<file path="config.mk">
export PLATFORM = ihp-sg13g2
export DESIGN_NAME = sensor_meas_scheduler
export DESIGN_NICKNAME = d
export VERILOG_FILES = /design/src/rtl/sensor_sched_pkg.sv /design/src/rtl/us_tick_gen.sv /design/src/rtl/sensor_meas_scheduler.sv
export SDC_FILE = /design/constraint.sdc
export NUM_CORES = 1
export LEC_CHECK = 0
export ABC_CLOCK_PERIOD_IN_PS = 1800
export BUFFER_PORTS_ARGS = -buffer_cell sg13g2_buf_2
export CORE_MARGIN = 24
export CORE_UTILIZATION = 45
export DETAILED_ROUTE_END_ITERATION = 8
export PLACE_DENSITY = 0.6
export SYNTH_ARGS = -nofsm -noshare
export SYNTH_HDL_FRONTEND = slang
export SYNTH_SLANG_ARGS = --single-unit
</file>
<file path="constraint.sdc">
create_clock -name clk -period 1.8 [get_ports clk]
set_input_delay 0.36 -clock clk [delete_from_list [all_inputs] [get_ports clk]]
set_output_delay 0.36 -clock clk [all_outputs]
set_load 0.02 [all_outputs]
</file>
<file path="src/rtl/sensor_sched_pkg.sv">
// Shared constants for the sensor measurement scheduler: FSM encoding,
// source identifiers and default microsecond timing values.
package sensor_sched_pkg;

  // FSM state encoding
  localparam logic [1:0] ST_IDLE  = 2'd0;
  localparam logic [1:0] ST_START = 2'd1;
  localparam logic [1:0] ST_WAIT  = 2'd2;
  localparam logic [1:0] ST_DONE  = 2'd3;

  // Measurement source identifiers (also the encoding of active_src/result_src)
  localparam logic SRC_ULTRA = 1'b0;
  localparam logic SRC_DHT   = 1'b1;

  // Default timing, 100 MHz clock, all durations in microseconds
  localparam int DEF_TICK_CYC         = 100;
  localparam int DEF_ULTRA_TIMEOUT_US = 30000;
  localparam int DEF_DHT_TIMEOUT_US   = 30000;
  localparam int DEF_ULTRA_GAP_US     = 60000;
  localparam int DEF_DHT_GAP_US       = 2000000;
  localparam int DEF_AUTO_PERIOD_US   = 1000000;
  localparam int DEF_CNT_W            = 21;

endpackage

</file>
<file path="src/rtl/us_tick_gen.sv">
// Microsecond tick prescaler: one-clock tick pulse every TICK_CYC clocks.
module us_tick_gen
  import sensor_sched_pkg::*;
#(
  parameter int TICK_CYC = DEF_TICK_CYC
) (
  input  logic clk,
  input  logic rst,
  output logic tick
);

  localparam int            TW   = (TICK_CYC > 1) ? $clog2(TICK_CYC) : 1;
  localparam logic [TW-1:0] LAST = TW'(TICK_CYC - 1);
  localparam logic [TW-1:0] ONE  = TW'(1);

  logic [TW-1:0] cnt_q, cnt_d;
  logic          tick_q, tick_d;

  // Wrap the prescaler and flag the last count of each period
  always_comb begin
    cnt_d  = (cnt_q == LAST) ? '0 : cnt_q + ONE;
    tick_d = (cnt_q == LAST);
  end

  // Prescaler state, cleared by the active-low asynchronous reset
  always_ff @(posedge clk or negedge rst) begin
    if (!rst) begin
      cnt_q  <= '0;
      tick_q <= 1'b0;
    end else begin
      cnt_q  <= cnt_d;
      tick_q <= tick_d;
    end
  end

  assign tick = tick_q;

endmodule

</file>
<file path="src/rtl/sensor_meas_scheduler.sv">
// Serialises ultrasonic and DHT measurements: merges button/UART/auto
// requests, enforces per-sensor gaps and timeouts, and reports results.
module sensor_meas_scheduler
  import sensor_sched_pkg::*;
#(
  parameter int TICK_CYC         = DEF_TICK_CYC,
  parameter int ULTRA_TIMEOUT_US = DEF_ULTRA_TIMEOUT_US,
  parameter int DHT_TIMEOUT_US   = DEF_DHT_TIMEOUT_US,
  parameter int ULTRA_GAP_US     = DEF_ULTRA_GAP_US,
  parameter int DHT_GAP_US       = DEF_DHT_GAP_US,
  parameter int AUTO_PERIOD_US   = DEF_AUTO_PERIOD_US,
  parameter int CNT_W            = DEF_CNT_W
) (
  input  logic clk,
  input  logic rst,
  input  logic req_ultra_btn,
  input  logic req_dht_btn,
  input  logic req_ultra_uart,
  input  logic req_dht_uart,
  input  logic auto_en,
  input  logic ultra_done,
  input  logic ultra_err,
  input  logic dht_done,
  input  logic dht_err,
  output logic ultra_start,
  output logic dht_start,
  output logic busy,
  output logic active_src,
  output logic result_valid,
  output logic result_fail,
  output logic result_src,
  output logic timeout_flag
);

  localparam logic [CNT_W-1:0] CNT_ONE = CNT_W'(1);
  localparam logic [CNT_W-1:0] U_TMO   = CNT_W'(ULTRA_TIMEOUT_US);
  localparam logic [CNT_W-1:0] D_TMO   = CNT_W'(DHT_TIMEOUT_US);
  localparam logic [CNT_W-1:0] U_GAP   = CNT_W'(ULTRA_GAP_US);
  localparam logic [CNT_W-1:0] D_GAP   = CNT_W'(DHT_GAP_US);
  localparam logic [CNT_W-1:0] AUTO_LD = CNT_W'(AUTO_PERIOD_US);

  logic tick;

  us_tick_gen #(.TICK_CYC(TICK_CYC)) u_tick (
    .clk  (clk),
    .rst  (rst),
    .tick (tick)
  );

  logic [1:0]       state_q, state_d;
  logic             active_src_q, active_src_d;
  logic             last_served_q, last_served_d;
  logic             pend_ultra_q, pend_ultra_d;
  logic             pend_dht_q, pend_dht_d;
  logic [CNT_W-1:0] gap_ultra_q, gap_ultra_d;
  logic [CNT_W-1:0] gap_dht_q, gap_dht_d;
  logic [CNT_W-1:0] tmo_q, tmo_d;
  logic [CNT_W-1:0] auto_q, auto_d;
  logic             ultra_start_q, ultra_start_d;
  logic             dht_start_q, dht_start_d;
  logic             busy_q, busy_d;
  logic             result_valid_q, result_valid_d;
  logic             result_fail_q, result_fail_d;
  logic             result_src_q, result_src_d;
  logic             timeout_flag_q, timeout_flag_d;

  logic auto_fire, elig_ultra, elig_dht, pick, act_done, act_err;

  // Next-state logic: counters, request merging, arbitration and the FSM.
  // Outputs are computed one cycle ahead so they come straight from flops.
  always_comb begin
    state_d        = state_q;
    active_src_d   = active_src_q;
    last_served_d  = last_served_q;
    pend_ultra_d   = pend_ultra_q;
    pend_dht_d     = pend_dht_q;
    gap_ultra_d    = gap_ultra_q;
    gap_dht_d      = gap_dht_q;
    tmo_d          = tmo_q;
    auto_d         = auto_q;
    ultra_start_d  = 1'b0;
    dht_start_d    = 1'b0;
    busy_d         = 1'b0;
    result_valid_d = 1'b0;
    result_fail_d  = 1'b0;
    result_src_d   = 1'b0;
    timeout_flag_d = 1'b0;
    auto_fire      = 1'b0;

    elig_ultra = pend_ultra_q && (gap_ultra_q == '0);
    elig_dht   = pend_dht_q && (gap_dht_q == '0);
    // On a tie, serve whichever sensor did not run last
    pick       = (elig_ultra && elig_dht) ? ~last_served_q : elig_dht;
    act_done   = (active_src_q == SRC_DHT) ? dht_done : ultra_done;
    act_err    = (active_src_q == SRC_DHT) ? dht_err  : ultra_err;

    // Gap counters free-run in every state and saturate at zero
    if (tick && (gap_ultra_q != '0)) gap_ultra_d = gap_ultra_q - CNT_ONE;
    if (tick && (gap_dht_q != '0))   gap_dht_d   = gap_dht_q - CNT_ONE;

    // Auto period: fire on the tick that takes the count to zero
    if (!auto_en) begin
      auto_d = AUTO_LD;
    end else if (tick) begin
      if (auto_q <= CNT_ONE) begin
        auto_fire = 1'b1;
        auto_d    = AUTO_LD;
      end else begin
        auto_d = auto_q - CNT_ONE;
      end
    end

    case (state_q)
      ST_IDLE: begin
        if (elig_ultra || elig_dht) begin
          state_d      = ST_START;
          active_src_d = pick;
          busy_d       = 1'b1;
          if (pick == SRC_DHT) begin
            pend_dht_d  = 1'b0;
            dht_start_d = 1'b1;
          end else begin
            pend_ultra_d  = 1'b0;
            ultra_start_d = 1'b1;
          end
        end
      end
      ST_START: begin
        tmo_d   = (active_src_q == SRC_DHT) ? D_TMO : U_TMO;
        state_d = ST_WAIT;
        busy_d  = 1'b1;
      end
      ST_WAIT: begin
        busy_d = 1'b1;
        if (act_done) begin
          state_d        = ST_DONE;
          result_valid_d = 1'b1;
          result_src_d   = active_src_q;
        end else if (act_err) begin
          state_d       = ST_DONE;
          result_fail_d = 1'b1;
          result_src_d  = active_src_q;
        end else if (tmo_q == '0) begin
          state_d        = ST_DONE;
          result_fail_d  = 1'b1;
          timeout_flag_d = 1'b1;
          result_src_d   = active_src_q;
        end else if (tick) begin
          tmo_d = tmo_q - CNT_ONE;
        end
      end
      ST_DONE: begin
        state_d       = ST_IDLE;
        last_served_d = active_src_q;
        if (active_src_q == SRC_DHT) gap_dht_d   = D_GAP;
        else                         gap_ultra_d = U_GAP;
      end
      default: state_d = ST_IDLE;
    endcase

    // New requests win over the clear on START so a same-cycle request re-arms
    if (req_ultra_btn || req_ultra_uart || auto_fire) pend_ultra_d = 1'b1;
    if (req_dht_btn || req_dht_uart || auto_fire)     pend_dht_d   = 1'b1;
  end

  // Scheduler state and registered outputs, cleared by asynchronous reset
  always_ff @(posedge clk or negedge rst) begin
    if (!rst) begin
      state_q        <= ST_IDLE;
      active_src_q   <= 1'b0;
      last_served_q  <= 1'b0;
      pend_ultra_q   <= 1'b0;
      pend_dht_q     <= 1'b0;
      gap_ultra_q    <= '0;
      gap_dht_q      <= '0;
      tmo_q          <= '0;
      auto_q         <= '0;
      ultra_start_q  <= 1'b0;
      dht_start_q    <= 1'b0;
      busy_q         <= 1'b0;
      result_valid_q <= 1'b0;
      result_fail_q  <= 1'b0;
      result_src_q   <= 1'b0;
      timeout_flag_q <= 1'b0;
    end else begin
      state_q        <= state_d;
      active_src_q   <= active_src_d;
      last_served_q  <= last_served_d;
      pend_ultra_q   <= pend_ultra_d;
      pend_dht_q     <= pend_dht_d;
      gap_ultra_q    <= gap_ultra_d;
      gap_dht_q      <= gap_dht_d;
      tmo_q          <= tmo_d;
      auto_q         <= auto_d;
      ultra_start_q  <= ultra_start_d;
      dht_start_q    <= dht_start_d;
      busy_q         <= busy_d;
      result_valid_q <= result_valid_d;
      result_fail_q  <= result_fail_d;
      result_src_q   <= result_src_d;
      timeout_flag_q <= timeout_flag_d;
    end
  end

  assign ultra_start  = ultra_start_q;
  assign dht_start    = dht_start_q;
  assign busy         = busy_q;
  assign active_src   = active_src_q;
  assign result_valid = result_valid_q;
  assign result_fail  = result_fail_q;
  assign result_src   = result_src_q;
  assign timeout_flag = timeout_flag_q;

endmodule
</file>
=== Word-level counts from Yosys, hierarchy flattened ===
Cells that the tools add are included.
W data, S select, Z words.

* Magnitude comparators: 1
* Equal/unequal tests: 12
* Add/sub/neg operators: 5
* Bitwise gates (word level): 1
* Muxes and demuxes: 55
* Reductions and logical operators: 28

{| class="wikitable"
|+ Operator list
! operator !! count
|-
| $mux W21 || 13
|-
| $sub A21 B1 Y21 const B || 4
|-
| $logic_not A21 Y1 || 3
|-
| $pmux W21 S2 || 1
|-
| $reduce_bool A21 Y1 || 2
|-
| $mux W1 || 34
|-
| $le A21 B1 Y1 const B || 1
|-
| $reduce_bool A2 Y1 || 6
|-
| $mux W2 || 4
|-
| $ne A2 B2 Y1 const B || 4
|-
| $pmux W2 S4 || 1
|-
| $add A7 B1 Y7 const B || 1
|-
| $eq A7 B7 Y1 const B || 1
|-
| $mux W7 || 1
|-
| $ne A2 B1 Y1 const B || 3
|-
| $reduce_and A3 Y1 || 2
|-
| $logic_and A1 B1 Y1 || 5
|-
| $logic_or A1 B1 Y1 || 5
|-
| $reduce_and A5 Y1 || 1
|-
| $eq A2 B2 Y1 const B || 2
|-
| $ne A4 B4 Y1 const B || 1
|-
| $reduce_and A2 Y1 || 2
|-
| $eq A2 B1 Y1 const B || 1
|-
| $logic_not A2 Y1 || 1
|-
| other kinds (3) || 3
|}

* Logic and storage cells: 120
* Flip-flop bits (word level): 105
* Input port bits: 11

=== Longest topological paths before layout ===
Gate-level depths: netlist of the first run.

* Depth after elaboration: 8
* Depth in mapped cells: 8
* Mapped depth without buffers: 5

=== Hierarchy ===
From an unflattened synthesis of the first run, not the netlist that was laid out.

* Cells, all modules: 607
* Area total of the unflattened synthesis: 10091.6 um^2

{| class="wikitable"
|+ By module, submodules not included
! module !! instances !! area an instance (um^2) !! sequential area each (um^2) !! cells an instance
|-
| sensor_meas_scheduler || 1 || 9393.0 || 4751.9 || 568
|-
| us_tick_gen || 1 || 698.5 || 391.9 || 39
|}

=== Worst setup path after synthesis of the first run ===
OpenSTA, ideal clock, no wires.

* Kind: input port to flip-flop
* Start point: input ultra_done
* End point: register tmo_q[9]
* Setup slack: 0.536 ns
* Stages: 7
* Path buffers: 2
* Arrival time: 1.146 ns
* Library setup time: 0.118 ns
* Cells stage by stage: nor3_1 -> inv_1 -> a221oi_1 -> buf_4 -> buf_8 -> nand4_1 -> mux2_1

* Cells in the longest elaborated chain, start to end: 3

{| class="wikitable"
|+ Ends and longest elaborated chain
! element !! RTL line !! text
|-
| start: declaration || sensor_meas_scheduler.sv:21 || <nowiki>input logic ultra_done,</nowiki>
|-
| $mux W1 || sensor_meas_scheduler.sv:94 || <nowiki>act_done = (active_src_q == SRC_DHT) ? dht_done : ultra_done;</nowiki>
|-
| $ne A2 B2 Y1 (no line) || - ||
|-
| $reduce_and A5 Y1 (no line) || - ||
|-
| end signal: assignment || sensor_meas_scheduler.sv:193 || <nowiki>tmo_q <= tmo_d;</nowiki>
|-
| end: declaration || sensor_meas_scheduler.sv:57 || <nowiki>logic [CNT_W-1:0] tmo_q, tmo_d;</nowiki>
|}

Every way passes these cells.
A chain may end at the register's enable or synchronous reset.

=== Worst setup path after layout of the first run ===
* Start point: register tmo_q[18]
* End point: register tmo_q[17]

* Cells in the longest elaborated chain, start to end: 3

{| class="wikitable"
|+ Ends and longest elaborated chain
! element !! RTL line !! text
|-
| $logic_not A21 Y1 || sensor_meas_scheduler.sv:143 || <nowiki>end else if (tmo_q == '0) begin</nowiki>
|-
| $ne A2 B2 Y1 (no line) || - ||
|-
| $reduce_and A5 Y1 (no line) || - ||
|}

Every way passes these cells.

==> summary.md, run 1 <==
| Metric | Value |
|---|---|
| RSZ-0062 raised after global routing | `no` |
| Starting density of the core | `46.2%` |
| Syn Std Cell Area | `0.0103 mm2` |
| Grt total ovfl | `0` |
| Final min period | `1490 ps` |
| Crit path kind | `flip-flop to flip-flop` |
| Most frequent cells in the layout | `105 x dfrbpq_1, 61 x nor2_1, 43 x nand2_1` |
| Total core area | `0.0223 mm2` |
| Post-route cell area | `0.0112 mm2` |
| Vias in the first global route | `4,632` |
| R2R cell count | `8` |
| Worst EP arrival | `1680 ps` |
| Crit path launch type | `flip-flop` |
| I/O pin total | `19` |
| Post-CTS setup buffer count | `0` |
| Hold wc startpoint | `auto_en` |
| FF-to-FF End | `tmo_q[17]$_DFFE_PN0P_` |
| Clock Skews | `7.93 ps` |
| FP Rows | `39` |
| Part of the Yosys area used for sequential elements | `50.0%` |
| Maximum fanout along the worst path | `8` |
| YS warnings | `1` |
| Wire per inst | `25.0 um` |
| # diodes | `0` |
| Routability Congestion | `0.511` |
| Clk buf depth | `2` |
| Post-CTS Hold Buffers | `0` |
| CP required | `1980 ps` |
| Via Count | `4,517` |
| Max Freq | `670 MHz` |
| Hold EP | `auto_q[18]$_DFFE_PN0P_` |
| CTS buffer count | `17` |
| Main flop type after synthesis | `dfrbpq_1` |
| Max-fanout violation count | `1` |
| Worst min-delay path class | `primary input to flip-flop` |
| Commonest non-fill, non-tap cell in the layout | `dfrbpq_1` |
| Post_cts resized | `0` |
| Mapped Nets | `625` |
| Sum Neg Setup Slack | `0 ps` |
| Routed WL | `16,700 um` |
| Synthesized flop and latch total | `105` |
| Maximum vdd drop | `0.00858 V` |
| Run status | `finished, violations left` |
| Max cap viols | `0` |
| Reg2reg setup slack | `310 ps` |
| Chip Height | `199 um` |
| First-pass GRT wire length | `27,400 um` |
| Worst-path clk slew | `30 ps` |
| CTS tree | `done` |
| Worst setup EP type | `flip-flop` |
| H-tree depth | `4` |
| Slowest-stage cell, CP | `nor4_1` |
| Global-route usage over all layers | `5.89%` |
| Largest net degree at the start of global routing | `17` |
| Worst path cell trace | `or3_1 -> nor4_1 -> a221oi_1 -> buf_1 -> buf_2 -> buf_1 -> and4_1 -> or3_1` |
| Die X | `199 um` |
| Area growth from synthesis to layout | `9.01%` |
| Final setup viols | `0` |
| Synth Instances | `614` |
| Hold Slack | `230 ps` |
| Avg Cell Area, Syn | `16.8 um2` |
| Failing checks | `max-fanout violations` |
| DP Area | `0.0104 mm2` |
| Port buffer count | `18` |
| Drt initial violations | `211` |
| Clk sinks | `105` |
| DPL Wire Length | `12,600 um` |
| Fin crit share | `82.9%` |
| Die Area | `0.0397 mm2` |
| LEAKAGE | `748 nW` |
| Distinct cell type count after synthesis | `32` |
| Root Driver | `buf_8` |
| Share of cells above drive strength 1 | `8.40%` |
| Final Hold Vio Count | `0` |
| Pwr dens | `550 mW/mm2` |
| Antenna viol nets, final | `0` |
| Initial antenna violation count | `0` |
| Fin. max-slew vios | `0` |
| Final-stage net count | `673` |
| Worst reg2reg startpoint | `tmo_q[18]$_DFFE_PN0P_` |
| Tapcells | `0` |
| Worst stage delay on the critical path | `240 ps` |
| 1st-pass router iterations | `4` |
| Via density | `6.77` |
| Hold Crit Depth | `2` |
| Clk Latency, worst-skew pair | `300 ps` |
| Worst-Margin Slew | `368 ps` |
| Drt drc | `0` |
| Max-slew headroom | `85.3%` |
==> cells by family after synthesis <==
| family | synth area share [%] |
|---|---|
| multiplexers | 2.47 |
| AO/OA/AOI/OAI | 9.73 |
| XOR/XNOR | 3.67 |
| AND/OR/NAND/NOR | 28.5 |
| buffers and inverters | 5.59 |
| flip-flops | 50.0 |
==> cell usage after synthesis, types with 12 or more instances <==
cell type / number / area share [%]
dfrbpq_1: 105 / 50
nor2_1: 61 / 4.3
nand2_1: 43 / 3.0
o21ai_1: 41 / 3.6
a21oi_1: 38 / 3.4
inv_1: 34 / 1.8
nor3_1: 33 / 2.9
nand4_1: 25 / 2.6
nand3_1: 23 / 2.0
buf_1: 18 / 1.3
or3_1: 17 / 2.1
xor2_1: 17 / 2.4
and2_1: 14 / 1.2
mux2_1: 14 / 2.5
a221oi_1: 12 / 1.7
nor4_2: 12 / 2.5
==> flip-flops by register name, indices dropped and copies added (netlist names) <==
signal         flops
busy               1
auto_q            21
gap_dht_q         21
pend_ultra_q       1
result_fail        1
tmo_q             21
u_tick.tick        1
u_tick.cnt_q       7
last_served_q      1
dht_start          1
active_src         1
ultra_start        1
timeout_flag       1
result_src         1
state_q            2
pend_dht_q         1
gap_ultra_q       21
result_valid       1
==> metrics by stage <==
step                utilization (%)  total power, mW  instances  setup WS, ps
detailed placement             46.8             4.18        643           266
global placement               46.8             4.17        643           282
CTS                            50.3             6.22        667           307
floorplan                         -             4.01        614           536
finish                         50.3             6.16        667           308
global route                   50.3             6.41        667           235
==> final cells by class <==
cell class              instances  area (um2)
clock buffers                  17         749
repair buffers                 66         530
fillers                      1280       11100
multi-input cells             438        4570
flip-flops and latches        105        5140
clock inverters                 7        38.1
inverters                      34         185
==> power breakdown <==
part	internal (mW)	switching [mW]
Clock	1.34	0.669
Sequential	3.39	0.148
Combinational	0.239	0.375
==> per-layer routing <==
metal,track usage (%),up-vias,wire [um]
Metal2,14.3,2090,8570
Metal4,0,0,403
Metal5,0,-,0
Metal1,-,2354,-
Metal3,9.73,73,7740
==> worst max path at each step <==
| stage | startpoint | to | slack (ps) | cells after the start |
|---|---|---|---|---|
| after detailed placement | ultra_done | tmo_q[15]$_DFFE_PN0P_ | 270 | 8 |
| final | tmo_q[18]$_DFFE_PN0P_ | tmo_q[17]$_DFFE_PN0P_ | 310 | 8 |
| after global placement | ultra_done | tmo_q[12]$_DFFE_PN0P_ | 280 | 8 |
| after global routing | tmo_q[18]$_DFFE_PN0P_ | tmo_q[10]$_DFFE_PN0P_ | 230 | 7 |
| after floorplan | ultra_done | tmo_q[9]$_DFFE_PN0P_ | 540 | 7 |
| after CTS | tmo_q[18]$_DFFE_PN0P_ | tmo_q[17]$_DFFE_PN0P_ | 310 | 8 |
==> critical path: cells and delay by family, from the launching register on <==
kind | cells | cell delay (ps)
buf+inv | 3 | 370
simple gates | 4 | 630
compound gates | 1 | 150
flops | 1 | 210
No activity file was read; power rests on OpenSTA's default activity.
==> run 2, diff against run 1 <==
--- a/config.mk
+++ b/config.mk
@@ -5,7 +5,8 @@
 export SDC_FILE = /design/constraint.sdc
 export NUM_CORES = 1
 export LEC_CHECK = 0
-export ABC_CLOCK_PERIOD_IN_PS = 1800
+export ABC_AREA = 1
+export ABC_CLOCK_PERIOD_IN_PS = 1550
 export BUFFER_PORTS_ARGS = -buffer_cell sg13g2_buf_2
 export CORE_MARGIN = 24
 export CORE_UTILIZATION = 45
==> constraint.sdc (replaced) <==
create_clock -name clk -period 1.55 [get_ports clk]
set_input_delay 0.31 -clock clk [delete_from_list [all_inputs] [get_ports clk]]
set_output_delay 0.31 -clock clk [all_outputs]
set_load 0.02 [all_outputs]
==> run 2 against run 1 <==
Net effect: the run still ends with max-fanout violations unresolved; critical path type unchanged; maximum frequency rose by 4.0%; critical endpoint is now pend_ultra_q$_DFFE_PN0P_; flip-flop and latch count did not move; largest power group unchanged; routed wire length fell by 9.4%; worst setup slack got worse by 190 ps; utilization rose by 3.4 points; first-iteration DRC count fell by 24%; critical path depth rose by 2; clock skew fell by 2.4 ps.
==> summary.md, run 2 <==
| Metric | Value |
|---|---|
| WP buf/inv | `1` |
| Slowest-stage cell, CP | `dfrbpq_1` |
| Worst setup EP type | `flip-flop` |
| Initial antenna violation count | `0` |
| Avg Cell Area, Syn | `15.0 um2` |
| Antenna viol nets, final | `0` |
| H-tree depth | `4` |
| Commonest non-fill, non-tap cell in the layout | `nand2_1` |
| Vias in the first global route | `4,262` |
| Grt total ovfl | `0` |
| Worst path cell trace | `nor2_1 -> nand2_1 -> nor2_1 -> nand3_1 -> nor2b_2 -> nor2_1 -> nor3_2 -> inv_1 -> o21ai_1 -> nand3b_1` |
| First-pass GRT wire length | `25,000 um` |
| Final Hold Vio Count | `0` |
| Via density | `5.83` |
| Max-fanout violation count | `1` |
| Routing usage on Metal3 | `8.57%` |
| Hold Slack | `206 ps` |
| Metal4 Track Usage GR | `0%` |
| Root Driver | `buf_8` |
| Clock Skews | `5.54 ps` |
| Maximum vdd drop | `0.0130 V` |
| Drt drc | `0` |
| Area growth from synthesis to layout | `14.1%` |
| Tapcells | `0` |
| Synthesized flop and latch total | `105` |
| Top cells by area, synth | `dfrbpq_1 54%, nand2_1 8.8%, nor2_1 6.4%` |
| Final setup viols | `0` |
| CP required | `1720 ps` |
| Die X | `194 um` |
| Maximum fanout along the worst path | `4` |
| Max cap viols | `0` |
| Total core area | `0.0204 mm2` |
| Fin. max-slew vios | `0` |
| Crit path launch type | `flip-flop` |
| Most frequent cell after synthesis | `nand2_1` |
| FP Rows | `37` |
| Syn Std Cell Area | `0.00960 mm2` |
| Main flop type after synthesis | `dfrbpq_1` |
| CP top delay family | `simple AND/OR/NAND/NOR gates` |
| Gr busiest metal | `Metal2` |
| Distinct cell type count after synthesis | `32` |
| Via Count | `4,283` |
| Final min period | `1430 ps` |
| Clk Latency, worst-skew pair | `300 ps` |
| Share of cells above drive strength 1 | `12.0%` |
| Routed WL | `15,100 um` |
| Die Area | `0.0377 mm2` |
| Placed Instances | `698` |
| RSZ-0062 raised after global routing | `yes` |
| Layout Cells excl Fill | `735` |
| Clk sinks | `105` |
| Drt initial violations | `161` |
| DPL Wire Length | `11,400 um` |
| Largest net degree at the start of global routing | `17` |
| Worst min-delay path class | `primary input to flip-flop` |
| Crit path kind | `flip-flop to flip-flop` |
| Max-slew headroom | `86.5%` |
| Worst-path clk slew | `30 ps` |
| Place WS | `72.5 ps` |
| Worst-Margin Slew | `340 ps` |
| 1st-pass router iterations | `4` |
| Failing checks | `max-fanout violations` |
| Most frequent CP cell | `nor2_1` |
| Largest area contributor in the netlist | `dfrbpq_1` |
| Most frequent cells in the layout | `113 x nand2_1, 102 x dfrbpq_1, 88 x inv_1, 82 x nor2_1, 57 x nand3_1` |
| CTS tree | `done` |
| # diodes | `0` |
| Part of the Yosys area used for sequential elements | `53.6%` |
| Worst stage delay on the critical path | `200 ps` |
| Fin worst setup slack | `115 ps` |
| Metal2 Use GR | `14.6%` |
| LEAKAGE | `644 nW` |
| Mapped Nets | `652` |
| Worst EP arrival | `1610 ps` |
| Synth top cells by count | `116 x nand2_1, 105 x dfrbpq_1, 84 x nor2_1` |
| Pwr dens | `703 mW/mm2` |
| Synth Instances | `641` |
| Top cell type's share of synthesized area | `53.6%` |
| Global-route usage over all layers | `5.62%` |
| Wire per inst | `20.6 um` |
| Run status | `finished, violations left` |
| Routability Congestion | `0.437` |
| Starting density of the core | `47.0%` |
| YS warnings | `1` |
| CTS buffer count | `17` |
| Port buffer count | `18` |
| Chip Height | `194 um` |
| Final-stage net count | `741` |
| Clk buf depth | `2` |
| Fin crit share | `92.6%` |
| I/O pin total | `19` |
| Max Freq | `697 MHz` |
-- run 2: cell count changes in the layout (fill, tap and decap cells not counted), moves of 21 or more --
cell / previous run / this run
nand2_1: 43 / 113
inv_1: 41 / 88
nand3_1: 23 / 57
nand2_2: 0 / 23
nor2_1: 61 / 82
nor3_1: 33 / 12
-- run 2: power by group --
group	total [mW]	internal (mW)	switching, mW
combinational	1.04	0.415	0.628
sequential	4.32	4.13	0.188
clock	2.34	1.56	0.784
-- run 2: worst paths after layout --
check                      slack [ps]                      start  cells after the start                         to
hold reg to reg                   270  u_tick.cnt_q[0]$_DFF_PN0_                      1  u_tick.cnt_q[0]$_DFF_PN0_
hold / removal                    210                    auto_en                      3     auto_q[20]$_DFFE_PN0P_
setup reg to reg                  120  gap_ultra_q[13]$_DFF_PN0_                     10   pend_ultra_q$_DFFE_PN0P_
min in group asynchronous         250                        rst                      1       tmo_q[1]$_DFFE_PN0P_
max in group asynchronous         840                        rst                      3     auto_q[12]$_DFFE_PN0P_
setup / recovery                  120  gap_ultra_q[13]$_DFF_PN0_                     10   pend_ultra_q$_DFFE_PN0P_
-- run 2: kinds of logic (layout without fill, tap and decap cells) --
kind of cell,after synthesis,count (layout),share of synthesized area (%)
flops,105,105,53.6
simple gates,351,351,30.5
buf+inv,98,192,6.86
compound gates,76,76,7.43
xor+xnor,11,11,1.66
-- run 2: layout make-up --
type	instances	area, um2
repair buffers	85	720
flip-flops and latches	105	5150
clock buffers	17	749
inverters	83	459
clock inverters	7	38.1
multi-input cells	438	3840
fillers	1175	9450
-- run 2: repair_timing --
| item | CTS | global route |
|---|---|---|
| setup buffers | 0 | 13 |
| endpoints found under the setup margin | 0 | 39 |
| hold buffers | 0 | 0 |
| gates resized for setup | 0 | 21 |
-- run 2: metal layers --
metal   up-vias  wire length [um]
Metal5        -                 0
Metal3       62              6340
Metal1     2327                 -
Metal2     1894              8590
Metal4        0               196
-- run 2: metrics by stage --
| step | power (mW) | cell area, um2 | setup TNS, ps | utilization [%] |
|---|---|---|---|---|
| after floorplan | 5.05 | 9600 | 0 | - |
| after global placement | 5.36 | 9970 | 0 | 48.9 |
| after detailed placement | 5.38 | 9970 | 0 | 48.9 |
| after CTS | 7.74 | 10800 | 0 | 52.7 |
| after global routing | 8.03 | 11000 | -128 | 53.7 |
| final | 7.71 | 11000 | 0 | 53.7 |
-- run 2: worst min-delay path: stages --
cell and delay (ps):
buf_2 80, nand2_1 40, a21oi_1 30
==> run 3, diff against run 2 <==
--- a/config.mk
+++ b/config.mk
@@ -5,7 +5,7 @@
 export SDC_FILE = /design/constraint.sdc
 export NUM_CORES = 1
 export LEC_CHECK = 0
-export ABC_AREA = 1
+export ABC_AREA = 0
 export ABC_CLOCK_PERIOD_IN_PS = 1550
 export BUFFER_PORTS_ARGS = -buffer_cell sg13g2_buf_2
 export CORE_MARGIN = 24
==> run 3 against run 2 <==
Net effect: the flow still finishes with violations (max-fanout violations); flip-flop and latch count unchanged; sequential share of layout area shrank 1.4 points; maximum frequency grew 0.18%; clock skew down 2.2 ps; register-to-register slack about the same; die area rose by 5.4%; via count rose by 3.9%; global-route usage up 0.27 points; clock-buffer cell count is the same; critical endpoint is now tmo_q[4]$_DFFE_PN0P_; highest routed layer unchanged.
==> summary.md, run 3 (synthesis results as in run 1) <==
| Metric | Value |
|---|---|
| Run status | `finished, violations left` |
| Failing checks | `max-fanout violations` |
| Reg2reg setup slack | `120 ps` |
| Max Freq | `698 MHz` |
| Max-fanout violation count | `1` |
| Worst setup EP type | `flip-flop` |
| Clock power share | `32.6%` |
| R2R cell count | `7` |
| Slowest-stage cell, CP | `and4_1` |
| Tapcells | `0` |
| Clk Latency, worst-skew pair | `300 ps` |
| Crit path kind | `flip-flop to flip-flop` |
| 1st-pass router iterations | `4` |
| Routed WL | `16,500 um` |
| CTS tree | `done` |
| Routability Congestion | `0.513` |
| Crit path launch type | `flip-flop` |
| Clk buf depth | `2` |
| Register share of total power | `57.1%` |
| Max-slew headroom | `87.4%` |
| Post-CTS Hold Buffers | `0` |
| Post-route cell area | `0.0113 mm2` |
| # diodes | `0` |
| Internal Dissipation | `5.80 mW` |
| DPL Wire Length | `12,500 um` |
| Final Hold Vio Count | `0` |
| LEAKAGE | `742 nW` |
| Area growth from synthesis to layout | `9.68%` |
| Pwr dens | `637 mW/mm2` |
| DP Area | `0.0105 mm2` |
| Final-stage net count | `680` |
| Maximum vdd drop | `0.0217 V` |
| Fin crit share | `92.4%` |
| Clock Skews | `3.39 ps` |
| First-pass GRT wire length | `27,700 um` |
| Psw | `1.39 mW` |
| Via density | `6.60` |
| Commonest non-fill, non-tap cell in the layout | `dfrbpq_1` |
| Global-route usage over all layers | `5.89%` |
| Worst stage delay on the critical path | `220 ps` |
| Sw frac | `19.3%` |
| Wire per inst | `24.4 um` |
| Final setup viols | `0` |
| FF-to-FF End | `tmo_q[4]$_DFFE_PN0P_` |
| Worst Setup SP | `tmo_q[11]$_DFFE_PN0P_` |
| Most frequent cells in the layout | `105 x dfrbpq_1, 61 x nor2_1, 46 x buf_1, 43 x nand2_1` |
| Initial antenna violation count | `0` |
| Vias in the first global route | `4,625` |
| Grt total ovfl | `0` |
| Sum Neg Setup Slack | `0 ps` |
| Worst-Margin Slew | `315 ps` |
| CP required | `1700 ps` |
| Worst reg2reg startpoint | `tmo_q[11]$_DFFE_PN0P_` |
| Maximum fanout along the worst path | `8` |
| I/O pin total | `19` |
| WP buf/inv | `2` |
| Starting density of the core | `46.2%` |
| Via Count | `4,450` |
| Die Area | `0.0397 mm2` |
| Root Driver | `buf_8` |
| Post_cts resized | `0` |
| Crit path to | `tmo_q[4]$_DFFE_PN0P_` |
| Drt initial violations | `207` |
| Max cap viols | `0` |
| Drt drc | `0` |
| Util after Layout | `50.6%` |
| FP Rows | `39` |
| Worst path cell trace | `nor4_2 -> and4_1 -> a221oi_1 -> buf_2 -> buf_1 -> and2_2 -> a221oi_1` |
| Largest net degree at the start of global routing | `17` |
| Antenna viol nets, final | `0` |
| Die X | `199 um` |
| # fillers | `1,278` |
| Clk sinks | `105` |
| Fin. max-slew vios | `0` |
| CP top delay family | `simple AND/OR/NAND/NOR gates` |
| Chip Height | `199 um` |
| Comb power frac | `10.4%` |
| Post-CTS setup buffer count | `0` |
| Worst EP arrival | `1590 ps` |
| Final min period | `1430 ps` |
| RSZ-0062 raised after global routing | `no` |
| Port buffer count | `18` |
| Worst-path clk slew | `30 ps` |
| Total core area | `0.0223 mm2` |
| Most frequent CP cell | `a221oi_1` |
| Crit path depth | `7` |
| CTS buffer count | `17` |
| H-tree depth | `4` |
| Share of cells above drive strength 1 | `8.61%` |
| Worst min-delay path class | `primary input to flip-flop` |
-- run 3: how the worst min path moves through the flow --
stage | start | to | slack [ps] | depth (start not counted)
global placement | u_tick.cnt_q[0]$_DFF_PN0_ | u_tick.cnt_q[0]$_DFF_PN0_ | 260 | 1
detailed placement | u_tick.cnt_q[0]$_DFF_PN0_ | u_tick.cnt_q[0]$_DFF_PN0_ | 260 | 1
floorplan | u_tick.cnt_q[0]$_DFF_PN0_ | u_tick.cnt_q[0]$_DFF_PN0_ | 250 | 1
CTS | auto_en | auto_q[18]$_DFFE_PN0P_ | 190 | 2
finish | auto_en | auto_q[18]$_DFFE_PN0P_ | 200 | 2
global route | auto_en | auto_q[18]$_DFFE_PN0P_ | 190 | 2
-- run 3: worst reg2reg max path, delay by kind of cell (launching register included) --
family / cells / stage delay [ps]
AND/OR/NAND/NOR: 3 / 570
buffers and inverters: 2 / 290
AO/OA/AOI/OAI: 2 / 230
flip-flops: 1 / 200
-- run 3: area by class of cell --
class | instances | area [um2] | area share (%)
multi-input cells | 438 | 4570 | 40.5
flip-flops and latches | 105 | 5140 | 45.6
clock buffers | 17 | 749 | 6.64
inverters | 34 | 185 | 1.64
clock inverters | 7 | 38.1 | 0.338
repair buffers | 73 | 599 | 5.31
-- run 3: per-layer routing --
metal / wire length (um) / global-route usage [%]
Metal4: 186 / 0
Metal5: 0 / 0
Metal2: 8640 / 14.1
Metal3: 7640 / 9.86
-- run 3: stage by stage --
stage	setup WS, ps	std cells	hold slack, ps	total power, mW
3_3_place_gp	121	650	256	4.87
6_report	118	674	200	7.18
4_1_cts	73.8	674	187	7.24
3_5_place_dp	71.2	650	261	4.88
5_1_grt	13.0	674	194	7.47
2_1_floorplan	298	614	246	4.66
-- run 3: power by group through the flow --
stage          clock network, mW  logic [mW]  registers (mW)
6_report                    2.34       0.744            4.10
3_5_place_dp                   0       0.749            4.13
4_1_cts                     2.39       0.756            4.10
3_3_place_gp                   0       0.743            4.12
2_1_floorplan                  0       0.556            4.10
5_1_grt                     2.49       0.854            4.13
